==> src/rtl/dsm_osr_sequencer.sv <==
// dsm_osr_sequencer
//   Feeds a delta-sigma modulator with an oversampled copy of a sample-rate
//   stream. Incoming samples are queued in a small FIFO. Each sample is then
//   held for cfg_osr modulator beats (a zero-order hold), and the modulator
//   reset is sequenced around the run.
//
//   Optional feature: define DSM_SEQ_SOFT_MUTE_EN to build in a MUTE state.
//   On disable, MUTE ramps the held sample down by arithmetic right shifts
//   (one step per sample period), outputs one period of zero, and then
//   returns to IDLE. Without the macro, disable returns straight to IDLE.
//
// Ports
//   aclk           clock, rising edge
//   arst_n         synchronous active-low reset
//   cfg_enable     run request (level)
//   cfg_osr        beats per input sample (0 behaves as 1)
//   s_axis_*       sample-rate input stream (signed tdata)
//   m_axis_*       beat-rate output stream to the modulator (registered)
//   mod_rst_n      registered active-low modulator reset
//   underrun       sticky: FIFO was empty at a sample boundary
//   busy           state is not IDLE
module dsm_osr_sequencer #(
  parameter int WIDTH      = 16,
  parameter int OSR_W      = 8,
  parameter int FIFO_DEPTH = 4
) (
  input  logic                    aclk,
  input  logic                    arst_n,
  input  logic                    cfg_enable,
  input  logic [OSR_W-1:0]        cfg_osr,
  input  logic signed [WIDTH-1:0] s_axis_tdata,
  input  logic                    s_axis_tvalid,
  output logic                    s_axis_tready,
  output logic signed [WIDTH-1:0] m_axis_tdata,
  output logic                    m_axis_tvalid,
  input  logic                    m_axis_tready,
  output logic                    mod_rst_n,
  output logic                    underrun,
  output logic                    busy
);

  localparam int AW = $clog2(FIFO_DEPTH);
  localparam int CW = AW + 1;

`ifdef DSM_SEQ_SOFT_MUTE_EN
  localparam int KW = $clog2(WIDTH + 2);
  typedef enum logic [1:0] {S_IDLE, S_PRIME, S_RUN, S_MUTE} state_t;
`else
  typedef enum logic [1:0] {S_IDLE, S_PRIME, S_RUN} state_t;
`endif

  state_t                  state_q, state_d;
  logic signed [WIDTH-1:0] mem_q [FIFO_DEPTH];
  logic [AW-1:0]           wr_q, wr_d, rd_q, rd_d;
  logic [CW-1:0]           cnt_q, cnt_d;
  logic signed [WIDTH-1:0] hold_q, hold_d;
  logic signed [WIDTH-1:0] tdata_q, tdata_d;
  logic                    tvalid_q, tvalid_d;
  logic                    mrst_n_q, mrst_n_d;
  logic                    underrun_q, underrun_d;
  logic [OSR_W-1:0]        beat_q, beat_d;
  logic [OSR_W-1:0]        limit_q, limit_d;
`ifdef DSM_SEQ_SOFT_MUTE_EN
  logic [KW-1:0]           k_q, k_d;
`endif

  logic                    push, pop, flush, full, consumed, boundary;
  logic signed [WIDTH-1:0] head;

  // An OSR of zero would never reach a boundary, so it runs as one beat.
  function automatic logic [OSR_W-1:0] osr_limit(input logic [OSR_W-1:0] osr);
    return (osr == '0) ? OSR_W'(1) : osr;
  endfunction

`ifdef DSM_SEQ_SOFT_MUTE_EN
  // Shift steps beyond WIDTH form the trailing zero period of the ramp.
  function automatic logic signed [WIDTH-1:0] mute_scale(
    input logic signed [WIDTH-1:0] v,
    input logic [KW-1:0]           k
  );
    if (k > KW'(WIDTH)) return '0;
    return v >>> k;
  endfunction
`endif

  assign head          = mem_q[rd_q];
  assign full          = (cnt_q == CW'(FIFO_DEPTH));
  assign consumed      = tvalid_q & m_axis_tready;
  assign boundary      = consumed && (beat_q == limit_q - OSR_W'(1));
  assign m_axis_tdata  = tdata_q;
  assign m_axis_tvalid = tvalid_q;
  assign mod_rst_n     = mrst_n_q;
  assign underrun      = underrun_q;
  assign busy          = (state_q != S_IDLE);

  always_comb begin
    state_d       = state_q;
    hold_d        = hold_q;
    tdata_d       = tdata_q;
    tvalid_d      = tvalid_q;
    mrst_n_d      = mrst_n_q;
    underrun_d    = underrun_q;
    beat_d        = beat_q;
    limit_d       = limit_q;
`ifdef DSM_SEQ_SOFT_MUTE_EN
    k_d           = k_q;
`endif
    pop           = 1'b0;
    flush         = 1'b0;

    case (state_q)
      S_IDLE: begin
        tvalid_d = 1'b0;
        tdata_d  = '0;
        mrst_n_d = 1'b0;
        beat_d   = '0;
        if (cfg_enable) begin
          state_d    = S_PRIME;
          underrun_d = 1'b0;
        end
      end

      S_PRIME: begin
        tvalid_d = 1'b0;
        tdata_d  = '0;
        mrst_n_d = 1'b0;
        beat_d   = '0;
        if (!cfg_enable) begin
          state_d = S_IDLE;
          flush   = 1'b1;
        end else if (cnt_q >= CW'(2)) begin
          state_d  = S_RUN;
          pop      = 1'b1;
          hold_d   = head;
          tdata_d  = head;
          tvalid_d = 1'b1;
          mrst_n_d = 1'b1;
          limit_d  = osr_limit(cfg_osr);
        end
      end

      S_RUN: begin
        if (!cfg_enable) begin
`ifdef DSM_SEQ_SOFT_MUTE_EN
          state_d = S_MUTE;
          k_d     = KW'(1);
          beat_d  = '0;
          tdata_d = mute_scale(hold_q, KW'(1));
`else
          state_d  = S_IDLE;
          flush    = 1'b1;
          tvalid_d = 1'b0;
          tdata_d  = '0;
          mrst_n_d = 1'b0;
          beat_d   = '0;
`endif
        end else if (boundary) begin
          beat_d  = '0;
          limit_d = osr_limit(cfg_osr);
          if (cnt_q != '0) begin
            pop     = 1'b1;
            hold_d  = head;
            tdata_d = head;
          end else begin
            // Starved: repeat the held sample and flag it.
            underrun_d = 1'b1;
          end
        end else if (consumed) begin
          beat_d = beat_q + OSR_W'(1);
        end
      end

`ifdef DSM_SEQ_SOFT_MUTE_EN
      S_MUTE: begin
        // Enable is deliberately ignored until the ramp finishes.
        if (boundary) begin
          beat_d  = '0;
          limit_d = osr_limit(cfg_osr);
          if (k_q == KW'(WIDTH + 1)) begin
            state_d  = S_IDLE;
            flush    = 1'b1;
            tvalid_d = 1'b0;
            tdata_d  = '0;
            mrst_n_d = 1'b0;
          end else begin
            k_d     = k_q + KW'(1);
            tdata_d = mute_scale(hold_q, k_q + KW'(1));
          end
        end else if (consumed) begin
          beat_d = beat_q + OSR_W'(1);
        end
      end
`endif

      default: state_d = S_IDLE;
    endcase

    // A pop frees a slot in the same cycle, so a full FIFO can still take a
    // sample on the cycle it is read.
    s_axis_tready = arst_n & (~full | pop);
    push          = s_axis_tvalid & s_axis_tready;

    wr_d = wr_q + AW'(push);
    if (flush) begin
      // Drop everything queued, but keep a sample arriving on this edge.
      rd_d  = wr_q;
      cnt_d = CW'(push);
    end else begin
      rd_d  = rd_q + AW'(pop);
      cnt_d = cnt_q + CW'(push) - CW'(pop);
    end
  end

  always_ff @(posedge aclk) begin
    if (!arst_n) begin
      state_q    <= S_IDLE;
      wr_q       <= '0;
      rd_q       <= '0;
      cnt_q      <= '0;
      hold_q     <= '0;
      tdata_q    <= '0;
      tvalid_q   <= 1'b0;
      mrst_n_q   <= 1'b0;
      underrun_q <= 1'b0;
      beat_q     <= '0;
      limit_q    <= OSR_W'(1);
`ifdef DSM_SEQ_SOFT_MUTE_EN
      k_q        <= '0;
`endif
    end else begin
      state_q    <= state_d;
      wr_q       <= wr_d;
      rd_q       <= rd_d;
      cnt_q      <= cnt_d;
      hold_q     <= hold_d;
      tdata_q    <= tdata_d;
      tvalid_q   <= tvalid_d;
      mrst_n_q   <= mrst_n_d;
      underrun_q <= underrun_d;
      beat_q     <= beat_d;
      limit_q    <= limit_d;
`ifdef DSM_SEQ_SOFT_MUTE_EN
      k_q        <= k_d;
`endif
    end
  end

  // FIFO storage
  always_ff @(posedge aclk) begin
    if (push) mem_q[wr_q] <= s_axis_tdata;
  end

endmodule

==> config.mk <==
export PLATFORM = ihp-sg13g2
export DESIGN_NAME = dsm_osr_sequencer
export DESIGN_NICKNAME = d
export VERILOG_FILES = /design/src/rtl/dsm_osr_sequencer.sv
export SDC_FILE = /design/constraint.sdc
export NUM_CORES = 1
export LEC_CHECK = 0
export BUFFER_PORTS_ARGS = -buffer_cell sg13g2_buf_2
export CAP_MARGIN = 40
export CORE_MARGIN = 22
export CORE_UTILIZATION = 59
export DETAILED_ROUTE_END_ITERATION = 12
export PLACE_DENSITY = 0.82
export SYNTH_ARGS = -nofsm -noshare
export SYNTH_HDL_FRONTEND = slang
export SYNTH_SLANG_ARGS = --single-unit
==> constraint.sdc <==
create_clock -name aclk -period 2.47 [get_ports aclk]
set_input_delay 0.494 -clock aclk [delete_from_list [all_inputs] [get_ports aclk]]
set_output_delay 0.494 -clock aclk [all_outputs]
set_load 0.05 [all_outputs]
==> run metrics, run 1 <==
Crit Path Category reg -> out; worst r2r src limit_q[0]$_SDFFE_PN1P_; number of port buffers around 50; Die Ht 172 um; Clock Skew 0.00596 ns; residual DRC count 0; Yosys cell types 34; Routed Metal4 length 168 um; register area share after synthesis 54.4%; number of global-route vias before repair 3,680; startpoint types flip-flop; Final Hold Viols 0; Horiz. Die Dim 172 um; max-cap violation count 0; Routed Antenna Nets 0; main combinational cell family by area after synthesis multiplexers; Metal2 Wirelength slightly below 9 mm; htree depth 4; combinational fraction of design power 8.5%; DRT iter0 DRCs 148; Main synth FF type dfrbpq_1; Rows 33; P_int 0.00340 W; Leakage 369 nW; global-route wire length before repair 24.2 mm; CP max FO 6; Ys Warns 1; R2R depth 8; largest net degree at the start of global routing 17; initial antenna violation count 0; CP endpoint kind primary output; Die ar. roughly 30,000 um^2; Simple-Gate Fraction of Synth Area 12.5%; GRT Util Overall 7.29%; CTS clk-pin slew, worst paths 0.04 ns; placer congestion estimate 0.492; CP Data Arrival Time 1.82 ns; Post-CTS Hold Buffers 0; Routed WL 15.3 mm; P_sw between 0.0006 and 0.0007 W; root buf cell buf_4; xor/xnor share of the synthesized area just under 2%; sw frac 15.6%; crit-path cells or4_1, nor4_1, a221oi_1, nor4_2, a21oi_2, nor2_1, buf_2; IR drop worst, VDD 1.85 mV; TritonCTS clock tree done; Synth top area share 54.4%; power share of the clock group 22.2%; CORE AREA 15,900 um^2; most frequent cells in the layout dfrbpq_1 (107), tiehi (107), mux2_1 (77); synthesized cell area 9640 um^2; number of max-fanout violations in the final report 1; clk buf depth 2; Syn Area/Cell roughly 22 um^2; # Post-CTS Setup Buffers 0; Synth Register Bits 107; DR pass1 iterations 4; Max-slew headroom about 80%; violated checks fanout limit; reg-to-reg critical path endpoint mem_q[2][11]$_DFFE_PP_; Worst setup startpoint limit_q[0]$_SDFFE_PN1P_; # IOs 50; routed len/inst 24.8 um; critical path's slowest cell nor4_2; mux contribution to synthesized area 21.0%; Final Cell Area 11,200 um^2; cells after synthesis 443; Slew Viols, Final 0; status finished with violations; Fin Setup TNS 0 ns; P&R area growth vs syn 15.7%; Compound-Gate Fraction of Synth Area 4.77%; worst min path class reg -> reg; Tap Cells 0; dominant cell type by area after synthesis dfrbpq_1; final number of setup-violating endpoints 0; Resized Gates After CTS 0; total grt overflow 0; Required @ worst endpoint 1.98 ns; fin nets 643; worst-margin pin slew 0.494 ns; crit path to s_axis_tready; Detail Route Metal3 WL 6.39 mm; share of cells above drive strength 1 a little over an eighth; Num Clock Sinks 107; top cells by area, synth dfrbpq_1 (54%), mux2_1 (14%), mux4_1 (6.3%); Seq pwr share 69.3%; Initial Util 60.5%; Peak Freq 433 MHz; DP Area 10,700 um^2; number of vias per cell between 5 and 6; Final period util roughly 94%; Power Density 362 nW/um^2; worst-skew pair later-pin latency 0.34 ns; via count 3,512; Diodes inserted 0; worst hold path cell count 2; Final min period 2.31 ns; RSZ-0062 raised after global routing false; Critical Path Max Stage Delay 0.29 ns; DP Wirelength 12.0 mm; CTS Buf Count 17; r2r setup slk 0.31 ns
final cells by class:
type,instances,area (um^2)
clock buffers,17,392
clock inverters,5,27.2
fillers,692,4770
inverters,26,142
multi-input cells,279,3880
flip-flops and latches,107,5240
tie cells,107,777
repair buffers,76,700
cell families (layout without fill, tap and decap cells):
logic type	after synthesis	count (layout)
XOR/XNOR	13	13
flip-flops	107	107
multiplexers	94	94
buffers and inverters	56	124
AND/OR/NAND/NOR	128	128
AO/OA/AOI/OAI	44	44
other	1	107
layer usage:
layer / vias to the layer above / share of wire, % / track usage [%]
Metal1: 1902 / - / -
Metal2: 1562 / 57 / 19.1
Metal3: 48 / 42 / 11.0
Metal4: 0 / 1.1 / 0
Metal5: - / 0 / 0
power by group through the flow:
| stage | clock (W) | combinational (W) | sequential, W |
|---|---|---|---|
| after floorplan | 0 | 0.000282 | 0.00278 |
| after global placement | 0 | 0.000330 | 0.00281 |
| after detailed placement | 0 | 0.000340 | 0.00282 |
| after CTS | 0.000915 | 0.000344 | 0.00280 |
| after global routing | 0.000969 | 0.000375 | 0.00281 |
| final | 0.000894 | 0.000344 | 0.00280 |
Yosys cell counts (6+ instances only):
cell type / number
xor2_1: 7
buf_1: 21
o21ai_1: 11
mux4_1: 16
dfrbpq_1: 107
nand2b_1: 6
nand2_1: 32
nor2b_1: 6
nand3_1: 12
nor2_1: 21
xnor2_1: 6
inv_1: 26
nor3_1: 8
and2_1: 11
a21oi_1: 9
a22oi_1: 17
nand4_1: 8
nor4_2: 6
buf_8: 7
mux2_1: 77
worst min-delay path by stage:
stage,startpoint,to,slack (ns)
after floorplan,mem_q[1][10]$_DFFE_PP_,mem_q[1][10]$_DFFE_PP_,0.30
after CTS,m_axis_tdata[5]$_SDFFE_PN0P_,m_axis_tdata[5]$_SDFFE_PN0P_,0.30
after global routing,m_axis_tdata[5]$_SDFFE_PN0P_,m_axis_tdata[5]$_SDFFE_PN0P_,0.31
final,m_axis_tdata[5]$_SDFFE_PN0P_,m_axis_tdata[5]$_SDFFE_PN0P_,0.30
after global placement,m_axis_tdata[12]$_SDFFE_PN0P_,m_axis_tdata[12]$_SDFFE_PN0P_,0.29
after detailed placement,m_axis_tdata[8]$_SDFFE_PN0P_,m_axis_tdata[8]$_SDFFE_PN0P_,0.29
state kept, by name, summed over array words and instances (netlist names):
name and flops:
cnt_q 3, beat_q 8, mod_rst_n 1, underrun 1, state_q 2, rd_q 2
mem_q 64, limit_q 8, m_axis_tdata 16, wr_q 2
per-stage QoR:
step | util, % | power [W] | worst slack, ns | hold WS [ns] | instances
finish | 70.1 | 0.00403 | 0.158 | 0.298 | 617
global route | 70.1 | 0.00416 | 0.0256 | 0.313 | 617
CTS | 70.1 | 0.00405 | 0.142 | 0.302 | 617
detailed placement | 67.4 | 0.00316 | 0.291 | 0.287 | 595
global placement | 67.4 | 0.00314 | 0.362 | 0.288 | 595
floorplan | - | 0.00306 | 0.538 | 0.298 | 549
critical path, delay by kind of cell, from the launching register on:
kind	cells	cell delay, ns
compound gates	2	0.33
buf+inv	1	0.16
flops	1	0.22
simple gates	4	0.77
(Power assumes the default switching activity.)
==> run 2, diff against run 1 <==
--- a/config.mk
+++ b/config.mk
@@ -5,6 +5,7 @@
 export SDC_FILE = /design/constraint.sdc
 export NUM_CORES = 1
 export LEC_CHECK = 0
+export ABC_AREA = 1
 export BUFFER_PORTS_ARGS = -buffer_cell sg13g2_buf_2
 export CAP_MARGIN = 40
 export CORE_MARGIN = 22
==> constraint.sdc (replaced) <==
create_clock -name aclk -period 2.3 [get_ports aclk]
set_input_delay 0.46 -clock aclk [delete_from_list [all_inputs] [get_ports aclk]]
set_output_delay 0.46 -clock aclk [all_outputs]
set_load 0.05 [all_outputs]
==> run 2 against run 1 <==
The run still ends with fanout limit unresolved; flip-flop and latch count unchanged; die area is 0.49% higher; register-to-register slack is essentially flat; critical path depth is 6 higher; hold slack got worse by 0.0091 ns; combinational power rose by 30%; synthesized area grew 0.66%; via count is 29% higher; critical endpoint unchanged; largest cell class unchanged; largest power group unchanged; highest routed layer is now Metal5.
==> run metrics, run 2 <==
final cell count without fillers 826; Max-slew headroom 86.1%; Die Ht 172 um; DP Wirelength between 10 and 15 mm; CORE AREA 16,000 um^2; Final Cell Area 11,300 um^2; worst min path class reg -> reg; root buf cell buf_4; Tap Cells 0; commonest non-fill, non-tap cell in the layout o21ai_1; max-cap violation count 0; Leakage 346 nW; CP Data Arrival Time 1.68 ns; Synth Register Bits between 100 and 150; CP max FO 4; CP most frequent cell nor2_2; register area share after synthesis 54.0%; Routed Metal4 length 835 um; Num Clock Sinks roughly 110; fin nets 852; CTS clk-pin slew, worst paths about 0.040 ns; synthesized cell area 9700 um^2; largest net degree at the start of global routing 17; Routed Antenna Nets 0; most frequent cells after synthesis o21ai_1 (142), nand2_1 (119), dfrbpq_1 (107), inv_1 (66), nor2_1 (52); Final min period 2.14 ns; Crit path max-delay family simple AND/OR/NAND/NOR gates; via count 4,518; final number of setup-violating endpoints 0; Diodes inserted 0; Power Density 390 nW/um^2; Rows 33; DRT iter0 DRCs 402; DP Area roughly 11,000 um^2; total grt overflow 0; Synth top area share 54.0%; Clock Skew 0.00592 ns; DR pass1 iterations 4; Yosys cell types 29; Metal2 Wirelength 8.92 mm; CP endpoint kind primary output; RSZ-0062 raised after global routing false; startpoint types flip-flop; htree depth 4; status finished with violations; clk buf depth 2; Horiz. Die Dim 172 um; CTS Buf Count 17; GRT Util Overall 8.16%; IR drop worst, VDD 9.91 mV; worst-skew pair later-pin latency approximately 0.34 ns; # IOs 50; Slew Viols, Final 0; # Post-CTS Setup Buffers 0; Main synth FF type dfrbpq_1; placer congestion estimate 0.488; Final Hold Viols 0; Largest register FFs 64; number of max-fanout violations in the final report 1; Initial Util 60.7%; Fin Setup TNS 0 ns; dominant cell type by area after synthesis dfrbpq_1; critical path's slowest cell dfrbpq_1; number of global-route vias before repair 4,457; most instantiated library cell after synthesis o21ai_1; Detail Route Metal3 WL 7.54 mm; cells after synthesis 640; P&R area growth vs syn 16.7%; Post-CTS Hold Buffers 0; placed cells 803; Die ar. 29,700 um^2; routed len/inst ~21 um; global-route wire length before repair 27.5 mm; number of vias per cell around 5.5; crit-path cells nor2_2, nand4_1, buf_4, inv_2, nand3_1, nand2_1, nor2_1, nor2_2, nand2_2, nor2b_2, nor2_2, a21oi_2, buf_2; Peak Freq 468 MHz; residual DRC count 0; Reg with most FFs mem_q; TritonCTS clock tree done; Util after Layout 70.9%; Buf+Inv Stages, Crit Path 3; share of cells above drive strength 1 12.0%; Final period util 92.9%; worst-margin pin slew between 0.3 and 0.4 ns; Power, Total 0.00441 W; Crit Path Category reg -> out; most frequent cells in the layout o21ai_1 (142), nand2_1 (119), dfrbpq_1 (107), tiehi (107), inv_1 (71); Required @ worst endpoint 1.84 ns; violated checks fanout limit; top cells by area, synth dfrbpq_1 (54%), o21ai_1 (13%), nand2_1 (8.9%); number of port buffers 49; Routed WL approximately 17 mm; initial antenna violation count 0; Critical Path Max Stage Delay between 0.2 and 0.25 ns; Resized Gates After CTS 0; Ys Warns 1; Syn Area/Cell 15.2 um^2
run 2: changes by cell type after synthesis, sizes merged, moves of 5 or more:
cell   before  now
buf        30   35
mux2       78    0
nand2      33  139
nor4        9    1
o21ai      11  142
mux4       16    0
nor2       21   57
a21oi      10   40
a22oi      17    1
xnor2       6   11
nand4       8    2
and2       11    1
inv        26   69
run 2: kinds of logic after synthesis:
logic type / count (synthesis) / share of synthesized area (%)
XOR/XNOR: 15 / 2.24
AO/OA/AOI/OAI: 185 / 17.5
buffers and inverters: 104 / 7.39
AND/OR/NAND/NOR: 228 / 18.8
other: 1 / 0.0748
flip-flops: 107 / 54.0
run 2: stage by stage:
step,setup slack (ns),hold slack (ns)
2_1_floorplan,0.381,0.268
3_3_place_gp,0.314,0.279
3_5_place_dp,0.262,0.279
4_1_cts,0.0707,0.293
5_1_grt,0.0335,0.295
6_report,0.163,0.289
run 2: report_power, final:
part	internal, W	switching, W
combinational	0.000169	0.000278
sequential	0.00288	0.000114
clock	0.000532	0.000442
run 2: layout make-up:
class	instances	area (um^2)
Timing Repair Buffer	93	771
Multi-Input combinational cell	428	3740
Clock inverter	5	27.2
Tie cell	107	777
Clock buffer	17	392
Sequential cell	107	5240
Fill cell	775	4660
Inverter	69	381
run 2: worst paths after layout:
| kind | from | end | slack (ns) | cells after the start |
|---|---|---|---|---|
| max | limit_q[0]$_SDFFE_PN1P_ | s_axis_tready | 0.16 | 13 |
| min | underrun$_SDFFE_PN0P_ | underrun$_SDFFE_PN0P_ | 0.29 | 2 |
| max reg2reg | limit_q[0]$_SDFFE_PN1P_ | mem_q[3][9]$_DFFE_PP_ | 0.31 | 17 |
| min reg2reg | underrun$_SDFFE_PN0P_ | underrun$_SDFFE_PN0P_ | 0.29 | 2 |
run 2: worst min-delay path, stage by stage (launching register included):
cell and delay, ns:
dfrbpq_1 0.18, a21oi_1 0.05, nor2_1 0.03
run 2: metal layers:
metal   part of all wire (%)  global-route usage (%)  vias to the layer above
Metal1                     -                       -                     2415
Metal2                    52                    21.4                     1983
Metal3                    44                    12.1                      118
Metal4                   4.8                   0.298                        2
Metal5                 0.081                       0                        -
==> run 3, diff against run 2 <==
--- a/config.mk
+++ b/config.mk
@@ -9,9 +9,9 @@
 export BUFFER_PORTS_ARGS = -buffer_cell sg13g2_buf_2
 export CAP_MARGIN = 40
 export CORE_MARGIN = 22
-export CORE_UTILIZATION = 59
+export CORE_UTILIZATION = 53
 export DETAILED_ROUTE_END_ITERATION = 12
-export PLACE_DENSITY = 0.82
+export PLACE_DENSITY = 0.78
 export SYNTH_ARGS = -nofsm -noshare
 export SYNTH_HDL_FRONTEND = slang
 export SYNTH_SLANG_ARGS = --single-unit
==> constraint.sdc (replaced) <==
create_clock -name aclk -period 1.8 [get_ports aclk]
set_input_delay 0.36 -clock aclk [delete_from_list [all_inputs] [get_ports aclk]]
set_output_delay 0.36 -clock aclk [all_outputs]
set_load 0.05 [all_outputs]
==> run 3 against run 2 <==
Final cell count grew 4.6%; setup slack worse by 0.37 ns; sequential power is 28% higher; critical endpoint unchanged; register-to-register slack got worse by 0.50 ns; sequential share of layout area decreased by 4.6 points; first-iteration DRC count decreased by 30%; clock power is 29% higher; die area up 8.4%; the flow finishes with violations (fanout limit, setup timing); flip-flop and latch count stayed put; global-route usage shrank 0.42 points; combinational power rose by 53%.
==> run metrics, run 3 (synthesized netlist as in run 2, its figures left out) <==
Diodes inserted 0; number of vias per cell 5.58; critical path's slowest cell dfrbpq_2; worst-skew pair later-pin latency 0.34 ns; Die ar. 32,200 um^2; DR pass1 iterations 4; Critical Path Max Stage Delay around 0.19 ns; Slew Viols, Final 0; IR drop worst, VDD around 6.7 mV; crit-path cells nor2_2, nand4_1, buf_2, inv_2, nand2_1, nand3_1, nand2_1, nor2_2, nand2_2, nor2b_2, nor2_2, a21oi_2, buf_2, buf_8; share of cells above drive strength 1 around 20%; status finished with violations; htree depth 4; Reg with most FFs mem_q; largest net degree at the start of global routing 17; Tap Cells 0; commonest non-fill, non-tap cell in the layout o21ai_1; Num Clock Sinks 107; initial antenna violation count 0; Clock Skew around 0.0049 ns; CP most frequent cell nor2_2; Leakage just over 400 nW; max-cap violation count 0; P&R area growth vs syn 29.8%; Storage cell area 5250 um^2; Crit Path Category reg -> out; Routed Metal4 length 729 um; CP Data Arrival Time 1.65 ns; Rows 35; total grt overflow 0; final worst slack -0.210 ns; global-route wire length before repair between 20 and 30 mm; worst min path class in -> reg; power share of the clock group approximately 22%; # IOs 50; multi-input combinational cell area 3860 um^2; CP endpoint kind primary output; Routed WL 19.1 mm; CTS Buf Count 17; Peak Freq 497 MHz; root buf cell buf_4; Post-CTS Hold Buffers 0; most frequent cells in the layout o21ai_1 (142), tiehi (107), dfrbpq_1 (105); Initial Util 54.4%; via count 4,819; final number of setup-violating endpoints 67; CP max FO 4; max layer used Metal5; CORE AREA 17,800 um^2; number of port buffers roughly 50; Final Hold Viols 0; Final min period 2.01 ns; startpoint types flip-flop; placed cells 817; number of max-fanout violations in the final report 1; RSZ-0062 raised after global routing true; Largest register FFs 64; Power Density 459 nW/um^2; number of global-route vias before repair roughly 4.6k; worst-margin pin slew roughly 0.33 ns; final cell count without fillers 864; Horiz. Die Dim 179 um; DP Wirelength about 14 mm; routed len/inst around 22 um; TritonCTS clock tree done; CTS clk-pin slew, worst paths approximately 0.04 ns; Detail Route Metal3 WL 7.72 mm; sw frac 19.4%; DRT iter0 DRCs 283; Final period util 112%; GRT Util Overall 7.73%; fin nets 890; Die Ht 179 um; placer congestion estimate ~0.49; Seq pwr share approximately two thirds; Power, Total 0.00578 W; Max-slew headroom around 87%; Fin Setup TNS -7.51 ns; violated checks fanout limit, setup timing; combinational fraction of design power 11.9%; Required @ worst endpoint between 1 and 1.5 ns; P_sw 0.00112 W; clk buf depth 2; P_int 0.00466 W; fillers 832; post-place setup slack -0.0814 ns; residual DRC count 0; Metal2 Wirelength 10.6 mm; Routed Antenna Nets 0
run 3: cell types whose count changed in the layout (fill, tap and decap cells not counted):
| cell | before | now |
|---|---|---|
| nand2_1 | 119 | 90 |
| nand2_2 | 20 | 49 |
| buf_16 | 0 | 16 |
| buf_8 | 16 | 31 |
| buf_2 | 49 | 56 |
| nor2_1 | 52 | 49 |
| nor2_2 | 5 | 8 |
| dfrbpq_1 | 107 | 105 |
| dfrbpq_2 | 0 | 2 |
| a21oi_1 | 38 | 37 |
| a21oi_2 | 2 | 3 |
run 3: path summary, 6_finish.rpt:
path	from	end	slack, ns	cells past startpoint
min	cfg_enable	state_q[0]$_SDFFE_PN0P_	0.21	3
max reg2reg	limit_q[0]$_SDFFE_PN1P_	mem_q[0][13]$_DFFE_PP_	-0.19	20
min reg2reg	mem_q[0][14]$_DFFE_PP_	mem_q[0][14]$_DFFE_PP_	0.29	2
max	limit_q[0]$_SDFFE_PN1P_	s_axis_tready	-0.21	14
run 3: cell type report:
cell class / instances / area share, %
Clock inverter: 5 / 0.216
Sequential cell: 107 / 41.6
Multi-Input combinational cell: 428 / 30.6
Clock buffer: 17 / 3.11
Tie cell: 107 / 6.17
Timing Repair Buffer: 131 / 15.2
Inverter: 69 / 3.03
run 3: worst max-delay path, delay by kind of cell, from the launching register on:
kind / cells / cell delay (ns)
DFF: 1 / 0.19
AOI/OAI and AO/OA: 1 / 0.07
buffers and inverters: 4 / 0.34
and+or+nand+nor: 9 / 0.72
run 3: repair_timing:
item | 4_1_cts | 5_1_grt
pin swaps | 10 | 19
endpoints found under the hold margin | 0 | 0
gates resized for setup | 33 | 72
setup buffers | 17 | 14
setup endpoints to repair | 60 | 89
run 3: stage by stage:
stage	utilization [%]	instance area [um^2]	hold WS, ns
2_1_floorplan	-	10500	0.268
3_3_place_gp	62.3	11100	0.278
3_5_place_dp	62.3	11100	0.280
4_1_cts	66.8	11900	0.198
5_1_grt	70.6	12600	0.191
6_report	70.6	12600	0.214
run 3: per-layer routing:
metal,GRT usage [%],vias to the layer above
Metal5,0,-
Metal4,0.0431,2
Metal3,11.8,135
Metal2,20.0,2180
Metal1,-,2502
run 3: power by group through the flow:
stage | clock [W] | combinational (W) | sequential, W
after floorplan | 0 | 0.000407 | 0.00382
after global placement | 0 | 0.000549 | 0.00384
after detailed placement | 0 | 0.000573 | 0.00386
after CTS | 0.00127 | 0.000607 | 0.00382
after global routing | 0.00135 | 0.000765 | 0.00386
final | 0.00126 | 0.000687 | 0.00383
